$ cat src/rtl/div_rem_ctrl.sv
// RV32M DIV/REM control stage: special-case bypass, divider handshake, shift-add REM fix-up.
// Optional DIV_REM_PAIR_CACHE_EN keeps the last {rs1, rs2, q} so a DIV/REM pair divides once.
module div_rem_ctrl #(
  parameter int XLEN           = 32,
  parameter int TIMEOUT_CYCLES = 128
) (
  input  logic            clock,
  input  logic            nreset,
  input  logic            req_valid_i,
  output logic            req_ready_o,
  input  logic [2:0]      req_funct3_i,
  input  logic [XLEN-1:0] req_rs1_i,
  input  logic [XLEN-1:0] req_rs2_i,
  input  logic [4:0]      req_rd_i,
  output logic [XLEN-1:0] div_a_o,
  output logic [XLEN-1:0] div_b_o,
  output logic            div_in_valid_o,
  input  logic            div_in_ready_i,
  input  logic [XLEN-1:0] div_c_i,
  input  logic            div_out_valid_i,
  output logic            div_out_ready_o,
  output logic            rsp_valid_o,
  input  logic            rsp_ready_i,
  output logic [XLEN-1:0] rsp_data_o,
  output logic [4:0]      rsp_rd_o,
  output logic            rsp_err_o
);

  localparam int TW = $clog2(TIMEOUT_CYCLES + 1);
  localparam logic [XLEN-1:0] MIN_INT = {1'b1, {(XLEN-1){1'b0}}};

  typedef enum logic [2:0] {IDLE, ISSUE, WAIT_Q, MUL, RESP} state_e;

  state_e          state_q, state_d;
  logic            live_q;
  logic            rem_q, rem_d;
  logic [XLEN-1:0] rs1_q, rs1_d, rs2_q, rs2_d;
  logic [4:0]      rd_q, rd_d;
  logic [XLEN-1:0] data_q, data_d;
  logic            err_q, err_d;
  logic [TW-1:0]   tmo_q, tmo_d;
  logic [4:0]      cnt_q, cnt_d;
  logic [XLEN-1:0] acc_q, acc_d, mcand_q, mcand_d, mplier_q, mplier_d;
  logic [XLEN-1:0] partial;

`ifdef DIV_REM_PAIR_CACHE_EN
  logic            cv_q, cv_d;
  logic [XLEN-1:0] c_rs1_q, c_rs1_d, c_rs2_q, c_rs2_d, c_q_q, c_q_d;
  logic            hit;
  assign hit = cv_q && (c_rs1_q == req_rs1_i) && (c_rs2_q == req_rs2_i);
`endif

  logic f3_rem, f3_bad, uns_err, rs2_zero, rs1_zero, ovf;
  assign f3_rem   = req_funct3_i[1];
  assign f3_bad   = !req_funct3_i[2];
  assign uns_err  = req_funct3_i[0] && (req_rs1_i[XLEN-1] || req_rs2_i[XLEN-1]);
  assign rs2_zero = (req_rs2_i == '0);
  assign rs1_zero = (req_rs1_i == '0);
  assign ovf      = (req_rs1_i == MIN_INT) && (req_rs2_i == '1);

  assign partial = acc_q + (mplier_q[0] ? mcand_q : '0);

  always_comb begin
    state_d  = state_q;
    rem_d    = rem_q;
    rs1_d    = rs1_q;
    rs2_d    = rs2_q;
    rd_d     = rd_q;
    data_d   = data_q;
    err_d    = err_q;
    tmo_d    = tmo_q;
    cnt_d    = cnt_q;
    acc_d    = acc_q;
    mcand_d  = mcand_q;
    mplier_d = mplier_q;
`ifdef DIV_REM_PAIR_CACHE_EN
    cv_d     = cv_q;
    c_rs1_d  = c_rs1_q;
    c_rs2_d  = c_rs2_q;
    c_q_d    = c_q_q;
`endif
    unique case (state_q)
      IDLE: begin
        if (req_valid_i && live_q) begin
          rs1_d   = req_rs1_i;
          rs2_d   = req_rs2_i;
          rd_d    = req_rd_i;
          rem_d   = f3_rem;
          err_d   = 1'b0;
          data_d  = '0;
          state_d = RESP;
          // Divide-by-zero is exact for the unsigned ops too, so it outranks the MSB check.
          if (rs2_zero) begin
            data_d = f3_rem ? req_rs1_i : '1;
          end else if (f3_bad || uns_err) begin
            err_d = 1'b1;
`ifdef DIV_REM_PAIR_CACHE_EN
            cv_d  = 1'b0;
`endif
          end else if (ovf) begin
            data_d = f3_rem ? '0 : MIN_INT;
          end else if (rs1_zero) begin
            data_d = '0;
`ifdef DIV_REM_PAIR_CACHE_EN
          end else if (hit) begin
            if (f3_rem) begin
              acc_d    = '0;
              mcand_d  = req_rs2_i;
              mplier_d = c_q_q;
              cnt_d    = '0;
              state_d  = MUL;
            end else begin
              data_d = c_q_q;
            end
`endif
          end else begin
            tmo_d   = '0;
            state_d = ISSUE;
          end
        end
      end
      ISSUE: begin
        if (div_in_ready_i) begin
          tmo_d   = '0;
          state_d = WAIT_Q;
        end
      end
      WAIT_Q: begin
        if (div_out_valid_i) begin
`ifdef DIV_REM_PAIR_CACHE_EN
          cv_d    = 1'b1;
          c_rs1_d = rs1_q;
          c_rs2_d = rs2_q;
          c_q_d   = div_c_i;
`endif
          if (rem_q) begin
            acc_d    = '0;
            mcand_d  = rs2_q;
            mplier_d = div_c_i;
            cnt_d    = '0;
            state_d  = MUL;
          end else begin
            data_d  = div_c_i;
            state_d = RESP;
          end
        end else if (tmo_q == TW'(TIMEOUT_CYCLES - 1)) begin
          err_d   = 1'b1;
          data_d  = '0;
          state_d = RESP;
`ifdef DIV_REM_PAIR_CACHE_EN
          cv_d    = 1'b0;
`endif
        end else begin
          tmo_d = tmo_q + TW'(1);
        end
      end
      MUL: begin
        // One multiplier bit per cycle, LSB first; the 32nd step folds in the subtract.
        acc_d    = partial;
        mcand_d  = mcand_q << 1;
        mplier_d = mplier_q >> 1;
        cnt_d    = cnt_q + 5'd1;
        if (cnt_q == 5'd31) begin
          data_d  = rs1_q - partial;
          state_d = RESP;
        end
      end
      RESP: begin
        if (rsp_ready_i) state_d = IDLE;
      end
      default: state_d = IDLE;
    endcase
  end

  always_ff @(posedge clock or negedge nreset) begin
    if (!nreset) begin
      state_q  <= IDLE;
      live_q   <= 1'b0;
      rem_q    <= 1'b0;
      rs1_q    <= '0;
      rs2_q    <= '0;
      rd_q     <= '0;
      data_q   <= '0;
      err_q    <= 1'b0;
      tmo_q    <= '0;
      cnt_q    <= '0;
      acc_q    <= '0;
      mcand_q  <= '0;
      mplier_q <= '0;
    end else begin
      state_q  <= state_d;
      live_q   <= 1'b1;
      rem_q    <= rem_d;
      rs1_q    <= rs1_d;
      rs2_q    <= rs2_d;
      rd_q     <= rd_d;
      data_q   <= data_d;
      err_q    <= err_d;
      tmo_q    <= tmo_d;
      cnt_q    <= cnt_d;
      acc_q    <= acc_d;
      mcand_q  <= mcand_d;
      mplier_q <= mplier_d;
    end
  end

`ifdef DIV_REM_PAIR_CACHE_EN
  always_ff @(posedge clock or negedge nreset) begin
    if (!nreset) begin
      cv_q    <= 1'b0;
      c_rs1_q <= '0;
      c_rs2_q <= '0;
      c_q_q   <= '0;
    end else begin
      cv_q    <= cv_d;
      c_rs1_q <= c_rs1_d;
      c_rs2_q <= c_rs2_d;
      c_q_q   <= c_q_d;
    end
  end
`endif

  // live_q keeps req_ready_o low until the first clock after reset release.
  assign req_ready_o     = (state_q == IDLE) && live_q;
  assign div_in_valid_o  = (state_q == ISSUE);
  assign div_out_ready_o = (state_q == WAIT_Q);
  assign rsp_valid_o     = (state_q == RESP);
  assign div_a_o         = rs1_q;
  assign div_b_o         = rs2_q;
  assign rsp_data_o      = data_q;
  assign rsp_rd_o        = rd_q;
  assign rsp_err_o       = err_q;

endmodule

$ cat config.mk
export PLATFORM = ihp-sg13g2
export DESIGN_NAME = div_rem_ctrl
export DESIGN_NICKNAME = d
export VERILOG_FILES = /design/src/rtl/div_rem_ctrl.sv
export SDC_FILE = /design/constraint.sdc
export NUM_CORES = 1
export LEC_CHECK = 0
export BUFFER_PORTS_ARGS = -buffer_cell sg13g2_buf_2
export CAP_MARGIN = 20
export CORE_ASPECT_RATIO = 0.75
export CORE_UTILIZATION = 40
export CTS_CLUSTER_SIZE = 6
export DETAILED_ROUTE_END_ITERATION = 6
export HOLD_SLACK_MARGIN = 0.03
export PLACE_DENSITY_LB_ADDON = 0.08
export SLEW_MARGIN = 10
export SYNTH_ARGS = -nofsm -noshare
export SYNTH_HDL_FRONTEND = slang
export SYNTH_SLANG_ARGS = --single-unit
$ cat constraint.sdc
create_clock -name clock -period 3.5 [get_ports clock]
set_clock_uncertainty 0.05 [all_clocks]
set_input_delay 0.35 -clock clock [delete_from_list [all_inputs] [get_ports clock]]
set_output_delay 0.35 -clock clock [all_outputs]
set_load 0.02 [all_outputs]
# == Word-level counts from Yosys, hierarchy flattened ==
# Cells that the tools add are included.
# totals
register_bits,216
# classes
eq_ne,23
n_addsub,4
mux,51
n_reduce_logical,20
# ops
cell,count
$mux 32,17
$pmux 32 s2,3
$pmux 32 s3,1
$eq 32x32->1 const B,2
$logic_not 32->1,2
$mux 8,8
$mux 3,11
$add 32x32->32,1
$sub 32x32->32,1
$pmux 8 s3,1
$ne 2x2->1 const B,9
$pmux 3 s5,1
$mux 5,2
$pmux 5 s2,1
$reduce_and 5->1,2
$reduce_and 9->1,1
$add 8x1->8 const B,1
$eq 8x7->1 const B,1
$ne 2x1->1 const B,4
$eq 3x2->1 const B,2
$reduce_bool 3->1,2
$add 5x1->5 const B,1
$eq 5x5->1 const B,1
$mux 1,5
other kinds (13),18

# == Depth between registers and ports, before layout ==
# Gate-level depths: netlist of run 1.
# depth
ltp_word,7
depth_mapped,33

# == Worst setup path before layout of run 1 ==
# OpenSTA, ideal clock, no wires.
# synth_path
path_kind,reg-to-reg
start,register acc_q[0]
end,"register data_q[31], in the netlist rsp_data_o[31]"
path_buffers,11
stages_incl_launch_ff,33
setup_ns,0.121
t_arrival_ns,3.512
path_slack_ns,-0.183
synth_period_minus_slack_ns,3.683
path_cell_list,dfrbpq_1 > buf_16 > a21o_1 > buf_4 > a221oi_1 > buf_4 > or4_1 > buf_4 > and4_1 > buf_4 > nor4_1 > or4_1 > buf_2 > a21oi_1 > xnor2_1 > buf_4 > xor2_1 > nand4_1 > nand4_1 > buf_2 > nor3_1 > a221oi_1 > buf_4 > a221oi_1 > nor4_1 > o21ai_1 > buf_2 > a221oi_1 > or3_1 > buf_8 > a21o_1 > a21oi_1 > or3_1
# synth_via
elab_chain_len,4
# synth_lines
item,line,source
"start, declared",43,"logic [XLEN-1:0] acc_q, acc_d, mcand_q, mcand_d, mplier_q, mplier_d;"
"start signal, assigned",187,acc_q <= '0;
"start signal, assigned",201,acc_q <= acc_d;
$add 32x32->32,61,assign partial = acc_q + (mplier_q[0] ? mcand_q : '0);
$sub 32x32->32,164,data_d = rs1_q - partial;
$mux 32,163,if (cnt_q == 5'd31) begin
$pmux 32 s3,82,unique case (state_q)
"end signal, assigned",197,data_q <= data_d;
"end, declared",39,"logic [XLEN-1:0] data_q, data_d;"
# No other way between the ends. The select of a mux whose other input is x is not followed.
# A chain may end at the register's enable or synchronous reset.

# == Worst setup path after layout of run 1 ==
# layout_path
start,register mcand_q[0]
end,"register data_q[31], in the netlist rsp_data_o[31]"
# layout_via
elab_chain_len,5
# layout_lines
item,line,source
"start, declared",43,
"start signal, assigned",202,mcand_q <= mcand_d;
$mux 32,61,
$add 32x32->32,61,
$sub 32x32->32,164,
$mux 32,163,
$pmux 32 s3,82,
# No other way between the ends. The select of a mux whose other input is x is not followed.

==> run metrics, run 1 <==
final worst slack=-0.237 ns; Final nets=2594; share of cells above drive strength 1=13.8%; CTS tree=built; core area=69000 um^2; cts bufs inserted=45; Synth Instances=2028; WHS=0.227 ns; startpoint class of the critical path=register; failing checks=setup timing; CTS root buf=buf_16; Yosys reg bits=216; grt ovf=0; ys flop type=dfrbpq_1; die area=89600 um^2; Overall Global Routing Usage=10.5%; crit-path max FO=5; DR vias=15400; commonest non-fill, non-tap cell in the layout=buf_1; Hold WC Path Type=input pin to register; Sink Count=216; Port Buffer Count=215; area share of the largest cell type after synthesis=38.0%; initial antenna violation count=0; # setup viols final=10; final worst path period share=107%; largest area contributor in the netlist=dfrbpq_1; IR drop worst, VDD=11.8 mV; Initial Util=40.4%; Tot Pwr=15.5 mW; WP data required=3.60 ns; Worst EP arrival=3.84 ns; global-route wire length before repair=111000 um; H-tree depth=3; CP Class=register to register; P&R area growth vs syn=20.2%; Tmin final=3.74 ns; most frequent cells in the layout=399 x buf_1, 256 x buf_2, 241 x nand2_1; final wirelength=72400 um; Post-Layout Inst Area=33500 um^2; worst-skew pair later-pin latency=0.27 ns; synthesized net count=2138; Pre-Repair DR Iteration Count=4; # Max-Cap Violations=0; FP Rows=60; Worst slew margin=70.0%; number of global-route vias before repair=16100; outcome=complete, but fails checks; area of the mapped netlist=27900 um^2; worst-margin pin slew=0.753 ns; reg2reg start=mcand_q[0]; reg2reg path depth=26; residual DRC count=0; wire length per cell=29.1 um; pin count of the biggest net entering global routing=9; post-route ant nets=0; Hold Vio Cnt, Final=0; critical path capture point type=register; Cell Area, Placed=30800 um^2; area share of and/or/nand/nor cells after synthesis=23.5%; n_diodes=0; number of DRC markers in iteration 0=804; Fmax=268 MHz; synth unique cells=37; Seq/Total Area, Yosys=38.0%; main combinational cell family by area after synthesis=simple AND/OR/NAND/NOR gates; RePlAce Congestion=0.584; vias per inst=6.18; Top Ports=216; Worst Hold Path Cells=2; die height=264 um; largest cells by area after synthesis=dfrbpq_1 38%, o21ai_1 7.1%, nand2_1 6.3%; Mapped Avg Cell Area=13.7 um^2; P per Cell Area=462 nW/um^2; pins over their fanout limit=0; R2R Path End=rsp_data_o[31]; RSZ-0062 raised after global routing=true; yosys warns=1; leakage power total=2390 nW; num tapcells=0; die width=340 um; R2R Setup Slk=-0.24 ns; post-DP HPWL=59500 um; clock buffer depth=3; Clock Pin Slew Worst Setup and Hold Paths=0.02 ns; XOR/XNOR Fraction of Synth Area=6.20%; proportion of synthesized area in mux cells=3.77%; complex-gate fraction of the synthesized area=19.0%; hold path endpoint=rsp_rd_o[1]; Pins Over Slew Limit=0; hold path start=req_rd_i[1]
## sequential cells by signal, summed over array words and instances, names as in the netlist, 3 cells and up
register / cells
rsp_data_o: 32
div_b_o: 32
state_q: 3
div_a_o: 32
mplier_q: 32
acc_q: 32
tmo_q: 8
mcand_q: 32
cnt_q: 5
rsp_rd_o: 5
## logic make-up (layout without fill, tap and decap cells)
| group | after synthesis | after routing |
|---|---|---|
| flops | 216 | 216 |
| other cells | 1 | 1 |
| buf+inv | 350 | 812 |
| mux | 58 | 58 |
| xor+xnor | 119 | 119 |
| compound gates | 527 | 527 |
| simple gates | 757 | 757 |
## worst max-delay path: stages, from the launching register on
cell and delay (ns):
dfrbpq_2 0.19, a21o_1 0.13, a221oi_1 0.20, buf_2 0.16
or4_1 0.12, nand3_1 0.11, buf_2 0.12, a21o_2 0.16
nand3_1 0.09, buf_4 0.12, a22oi_1 0.07, or3_1 0.19
nor2_1 0.17, nand4_1 0.19, nand4_1 0.11, buf_1 0.09
nor3_2 0.03, a221oi_1 0.21, a221oi_1 0.12, nor4_1 0.19
o21ai_1 0.13, a221oi_1 0.11, or3_1 0.14, buf_2 0.09
a21oi_1 0.07, nor3_1 0.11, or3_1 0.11
## metrics by stage
stage                     cells  setup TNS (ns)  setup slack (ns)  utilization [%]
after global placement     2386          -0.409            -0.114             44.6
after global routing       2490           -5.00            -0.542             48.6
after floorplan            2028          -0.144           -0.0551                -
after CTS                  2503           -1.11            -0.145             48.6
final                      2490           -1.19            -0.237             48.6
after detailed placement   2386           -1.66            -0.264             44.6
## final cells by class
cell class	count	area, um^2
fillers	4247	35500
clock buffers	53	2250
tie cells	1	7.26
multi-input cells	1461	14700
repair buffers	661	5390
flip-flops and latches	216	10600
inverters	98	533
## power breakdown
part | switching (mW) | internal, mW
Combinational | 4.06 | 2.94
Clock | 0.888 | 2.04
Sequential | 0.700 | 4.85
Total | 5.64 | 9.83
## Yosys cell counts, types with 4 or more instances
library cell  number
nand2_1          243
or3_1             12
or2_1             30
nor4_1            39
xnor2_1           82
nor2_1           137
buf_1            194
mux2_1            58
buf_4             15
nand3_1           51
a22oi_1           28
o21ai_1          218
and3_1            17
buf_2             37
or4_1              8
nor3_1            32
dfrbpq_1         216
a221oi_1          59
xor2_1            37
nand4_1           40
buf_8              5
a21o_1            34
nand2b_1          18
inv_1             98
and4_1             7
nand3b_1           4
nor2b_1           22
and2_1            91
a21oi_1          186
## layer usage
layer	GRT usage, %	wire [um]
Metal2	22.6	34100
Metal3	19.5	37200
Metal4	0.0384	959
Metal5	0	83
## worst max path at each step
stage	start	to	slack [ns]
3_3_place_gp	acc_q[0]	rsp_data_o[28]	-0.11
5_1_grt	mcand_q[0]	rsp_data_o[31]	-0.54
6_report	mcand_q[0]	rsp_data_o[31]	-0.24
3_5_place_dp	mcand_q[0]	rsp_data_o[28]	-0.26
2_1_floorplan	acc_q[0]	rsp_data_o[31]	-0.06
4_1_cts	acc_q[0]	rsp_data_o[29]	-0.15
## what timing repair did
action | CTS | global route
setup buffers | 95 | 10
hold endpoints to repair | 0 | 0
gates resized for setup | 24 | 7
setup endpoints to repair | 11 | 20
pin swaps | 72 | 32
hold buffers | 0 | 0
Note: power is estimated with default switching activity, not from simulation.
==> run 2: changes to the inputs <==
--- a/config.mk
+++ b/config.mk
@@ -12,7 +12,7 @@
 export CTS_CLUSTER_SIZE = 6
 export DETAILED_ROUTE_END_ITERATION = 6
 export HOLD_SLACK_MARGIN = 0.03
-export PLACE_DENSITY_LB_ADDON = 0.08
+export PLACE_DENSITY = 0.58
 export SLEW_MARGIN = 10
 export SYNTH_ARGS = -nofsm -noshare
 export SYNTH_HDL_FRONTEND = slang
==> run metrics, run 2 (synthesis gave the netlist of run 1 again) <==
Clock Pin Slew Worst Setup and Hold Paths=0.02 ns; P per Cell Area=461 nW/um^2; Worst Hold Path Cells=2; Crit-path slowest cell=a221oi_1; final wirelength=71900 um; worst path bufs/invs=5; FP Rows=60; Top Ports=216; Sink Count=216; Critical Path Max Stage Delay=0.25 ns; initial antenna violation count=0; CTS root buf=buf_16; cts bufs inserted=45; core area=69000 um^2; post-DP HPWL=58500 um; Port Buffer Count=215; final setup TNS=-0.664 ns; num tapcells=0; residual DRC count=0; Final nets=2556; P&R area growth vs syn=19.3%; die width=340 um; Worst slew margin=72.5%; WHS=0.224 ns; wire length per cell=29.3 um; Hold WC Path Type=input pin to register; n_diodes=0; post-route ant nets=0; R2R Setup Slk=-0.16 ns; CP Class=register to register; Fmax=274 MHz; # Max-Cap Violations=0; reg2reg start=mcand_q[0]; grt ovf=0; Critical path origin=mcand_q[0]; WP data required=3.60 ns; global-route wire length before repair=109000 um; Cell Area, Placed=30500 um^2; startpoint class of the critical path=register; Metal3 wire len=34800 um; R2R Path End=rsp_data_o[31]; Worst EP arrival=3.75 ns; reg2reg path depth=26; Metal4 wire len=2420 um; leakage power total=2410 nW; Crit path top cell by count=a221oi_1; Pre-Repair DR Iteration Count=5; die height=264 um; Pins Over Slew Limit=0; hold path start=req_rd_i[1]; critical path capture point type=register; die area=89600 um^2; pre-CTS setup slack=-0.185 ns; RSZ-0062 raised after global routing=true; pin count of the biggest net entering global routing=9; share of cells above drive strength 1=14.4%; Top Layer Used=Metal5; Overall Global Routing Usage=10.2%; most frequent cells in the layout=368 x buf_1, 249 x buf_2, 242 x nand2_1; Initial Util=40.4%; pins over their fanout limit=0; crit-path max FO=4; outcome=complete, but fails checks; clock buffer depth=3; number of global-route vias before repair=15500; Hold Vio Cnt, Final=0; worst-margin pin slew=0.691 ns; final worst path period share=104%; commonest non-fill, non-tap cell in the layout=buf_1; DR vias=15600; vias per inst=6.36; Metal2 wire length=34700 um; H-tree depth=3; RePlAce Congestion=0.575; final worst slack=-0.155 ns; IR drop worst, VDD=11.8 mV; worst-skew pair later-pin latency=0.28 ns; hold path endpoint=rsp_rd_o[1]; CTS tree=built; # setup viols final=7; Tmin final=3.66 ns; family with the most delay on the worst path=simple AND/OR/NAND/NOR gates; Post-Layout Inst Area=33300 um^2; number of DRC markers in iteration 0=893; failing checks=setup timing
run 2: cell count changes in the layout (fill, tap and decap cells not counted), sizes merged:
| cell | change |
|---|---|
| buf | -38 |
run 2: final cells by class:
| class | instances | area [um^2] |
|---|---|---|
| sequential | 216 | 10600 |
| multi-input combinational | 1461 | 14800 |
| tie | 1 | 7.26 |
| inverter | 98 | 535 |
| timing repair buffer | 623 | 5070 |
| clock buffer | 53 | 2250 |
| fill | 4189 | 35800 |
run 2: routing by layer:
layer   GRT usage (%)  up-vias
Metal4          0.245        8
Metal2           23.4     7237
Metal3           17.9      435
Metal5              0        -
Metal1              -     7910
run 2: power by group:
group / total (mW) / switching (mW) / internal (mW)
clock network: 2.95 / 0.908 / 2.04
logic: 6.79 / 3.94 / 2.85
registers: 5.58 / 0.727 / 4.85
total: 15.3 / 5.57 / 9.75
run 2: stage by stage:
step           cells  util (%)  power [mW]
2_1_floorplan   2028         -        9.98
6_report        2452      48.2        15.3
3_3_place_gp    2353      44.1        11.9
3_5_place_dp    2353      44.1        12.1
4_1_cts         2440      47.9        15.2
5_1_grt         2452      48.2        16.3
run 2: how the worst max path moves through the flow:
stage,end,cells past startpoint
2_1_floorplan,rsp_data_o[31],32
3_3_place_gp,rsp_data_o[31],23
3_5_place_dp,rsp_data_o[29],23
4_1_cts,rsp_data_o[29],24
5_1_grt,rsp_data_o[28],29
6_report,rsp_data_o[31],26
run 2: worst register-to-register path, stage by stage, from the launching register on:
cell,delay [ns]
dfrbpq_2,0.19
a21o_1,0.12
a221oi_1,0.19
buf_2,0.14
or4_1,0.11
and4_2,0.22
buf_1,0.10
nor4_2,0.04
nor4_2,0.21
buf_1,0.12
buf_2,0.08
or2_1,0.08
a21oi_1,0.03
or3_1,0.15
a21o_1,0.11
a221oi_1,0.25
nor2_1,0.08
a221oi_1,0.15
buf_2,0.12
a221oi_1,0.07
nor4_1,0.17
o21ai_1,0.13
a221oi_1,0.11
or3_1,0.16
a21o_1,0.14
a21oi_2,0.06
or3_1,0.16
run 2: timing repair:
action	4_1_cts	5_1_grt
resized for setup	18	33
hold buffers	0	0
setup endpoints to repair	10	14
pin swaps	48	70
setup buffers	35	29
==> run 3: changes to the inputs <==
--- a/config.mk
+++ b/config.mk
@@ -13,6 +13,7 @@
 export DETAILED_ROUTE_END_ITERATION = 6
 export HOLD_SLACK_MARGIN = 0.03
 export PLACE_DENSITY = 0.58
+export SKIP_LAST_GASP = 1
 export SLEW_MARGIN = 10
 export SYNTH_ARGS = -nofsm -noshare
 export SYNTH_HDL_FRONTEND = slang
==> run metrics, run 3 (synthesis gave the netlist of run 1 again) <==
outcome=complete, but fails checks; failing checks=setup timing; post-route ant nets=0; final worst slack=-0.155 ns; Crit path top cell by count=a221oi_1; Critical Path Max Stage Delay=0.25 ns; crit-path max FO=4; R2R Path End=rsp_data_o[31]; leakage power total=2410 nW; Sink Count=216; pin count of the biggest net entering global routing=9; Initial Util=40.4%; vias per inst=6.35; CTS tree=built; Placed Cells=2353; Pre-Repair DR Iteration Count=5; Worst slew margin=72.5%; worst-margin pin slew=0.691 ns; # Max-Cap Violations=0; initial antenna violation count=0; post-DP HPWL=58500 um; Overall Global Routing Usage=10.2%; Final nets=2556; residual DRC count=0; hold path endpoint=rsp_rd_o[1]; Hold Vio Cnt, Final=0; IR drop worst, VDD=11.8 mV; switching power=5.57 mW; H-tree depth=3; Fmax=274 MHz; Worst Hold Path Cells=2; Non-Filler Instances=2452; Crit-path slowest cell=a221oi_1; number of DRC markers in iteration 0=892; # setup viols final=7; DR vias=15600; Levels on crit path=26; n_diodes=0; final setup TNS=-0.712 ns; WP data required=3.60 ns; P per Cell Area=460 nW/um^2; die height=264 um; Metal4 wire len=2390 um; Hold WC Path Type=input pin to register; most frequent cells in the layout=369 x buf_1, 248 x buf_2, 242 x nand2_1; reg2reg path depth=26; wire length per cell=29.3 um; Comb pwr share=44.3%; Port Buffer Count=215; Top Ports=216; RSZ-0062 raised after global routing=true; clock group share of total power=19.3%; Metal3 wire len=34800 um; commonest non-fill, non-tap cell in the layout=buf_1; pre-CTS setup slack=-0.185 ns; final wirelength=71900 um; grt ovf=0; global-route wire length before repair=109000 um; core area=69000 um^2; WHS=0.224 ns; pins over their fanout limit=0; Cell Area, Placed=30500 um^2; R2R Setup Slk=-0.16 ns; sequential share of power=36.4%; CTS root buf=buf_16; Internal Power=9.74 mW; die area=89600 um^2; final worst path period share=104%; reg2reg start=mcand_q[0]; hold path start=req_rd_i[1]; Sw Ratio=36.4%; critical path capture point type=register; Worst EP arrival=3.75 ns; Post-Layout Inst Area=33300 um^2; RePlAce Congestion=0.575; clock buffer depth=3; FP Rows=60; Tmin final=3.66 ns; P&R area growth vs syn=19.3%; Pins Over Slew Limit=0; family with the most delay on the worst path=simple AND/OR/NAND/NOR gates; share of cells above drive strength 1=14.3%; die width=340 um; Clock Pin Slew Worst Setup and Hold Paths=0.02 ns; Metal2 wire length=34700 um; number of global-route vias before repair=15500; CP Class=register to register; startpoint class of the critical path=register; worst path bufs/invs=5; worst-skew pair later-pin latency=0.28 ns; hold-fix buffers at CTS=0; num tapcells=0; cts bufs inserted=45
## run 3: cell types whose count changed in the layout (fill, tap and decap cells not counted)
| cell | before | now |
|---|---|---|
| buf_1 | 368 | 369 |
| buf_2 | 249 | 248 |
| nor2_1 | 131 | 132 |
| nor2_2 | 6 | 5 |
## run 3: worst reg2reg max path, stage delays in order, from the launching register on
cell and delay (ns):
dfrbpq_2 0.19, a21o_1 0.12, a221oi_1 0.19, buf_2 0.14, or4_1 0.11, and4_2 0.22
buf_1 0.10, nor4_2 0.04, nor4_2 0.21, buf_1 0.12, buf_2 0.08, or2_1 0.08
a21oi_1 0.03, or3_1 0.15, a21o_1 0.11, a221oi_1 0.25, nor2_1 0.08, a221oi_1 0.15
buf_2 0.12, a221oi_1 0.07, nor4_1 0.17, o21ai_1 0.13, a221oi_1 0.11, or3_1 0.16
a21o_1 0.14, a21oi_2 0.06, or3_1 0.16
## run 3: per-layer routing
layer   global-route usage (%)  part of all wire (%)  up-vias
Metal1                       -                     -     7910
Metal2                    23.4                    48     7232
Metal3                    17.9                    48      425
Metal4                   0.245                   3.3        6
Metal5                       0                 0.065        -
## run 3: per-stage QoR
stage                     power (mW)  utilization, %
after global routing            16.2            48.2
after floorplan                 9.98               -
after global placement          11.9            44.1
after CTS                       15.2            47.9
final                           15.3            48.2
after detailed placement        12.1            44.1
## run 3: worst max path at each step
stage | endpoint | start | slack [ns]
after global routing | rsp_data_o[28] | mcand_q[3] | -0.41
after detailed placement | rsp_data_o[29] | mcand_q[0] | -0.19
final | rsp_data_o[31] | mcand_q[0] | -0.16
after floorplan | rsp_data_o[31] | acc_q[0] | -0.06
after CTS | rsp_data_o[29] | mcand_q[0] | -0.08
after global placement | rsp_data_o[31] | mcand_q[0] | -0.14
## run 3: cell type report
| class | instances | area, um^2 |
|---|---|---|
| Sequential cell | 216 | 10600 |
| Timing Repair Buffer | 623 | 5070 |
| Tie cell | 1 | 7.26 |
| Clock buffer | 53 | 2250 |
| Multi-Input combinational cell | 1461 | 14800 |
| Inverter | 98 | 535 |
| Fill cell | 4190 | 35800 |
## run 3: timing repair
action	in CTS	in global routing
setup endpoints to repair	10	14
pin swaps	48	70
resized for setup	18	31
setup buffers	35	29
## run 3: power groups by stage
stage	sequential, mW	clock [mW]	combinational, mW
finish	5.58	2.95	6.78
global route	5.71	3.07	7.47
CTS	5.59	2.96	6.62
detailed placement	5.60	0	6.46
global placement	5.58	0	6.34
floorplan	5.42	0	4.55
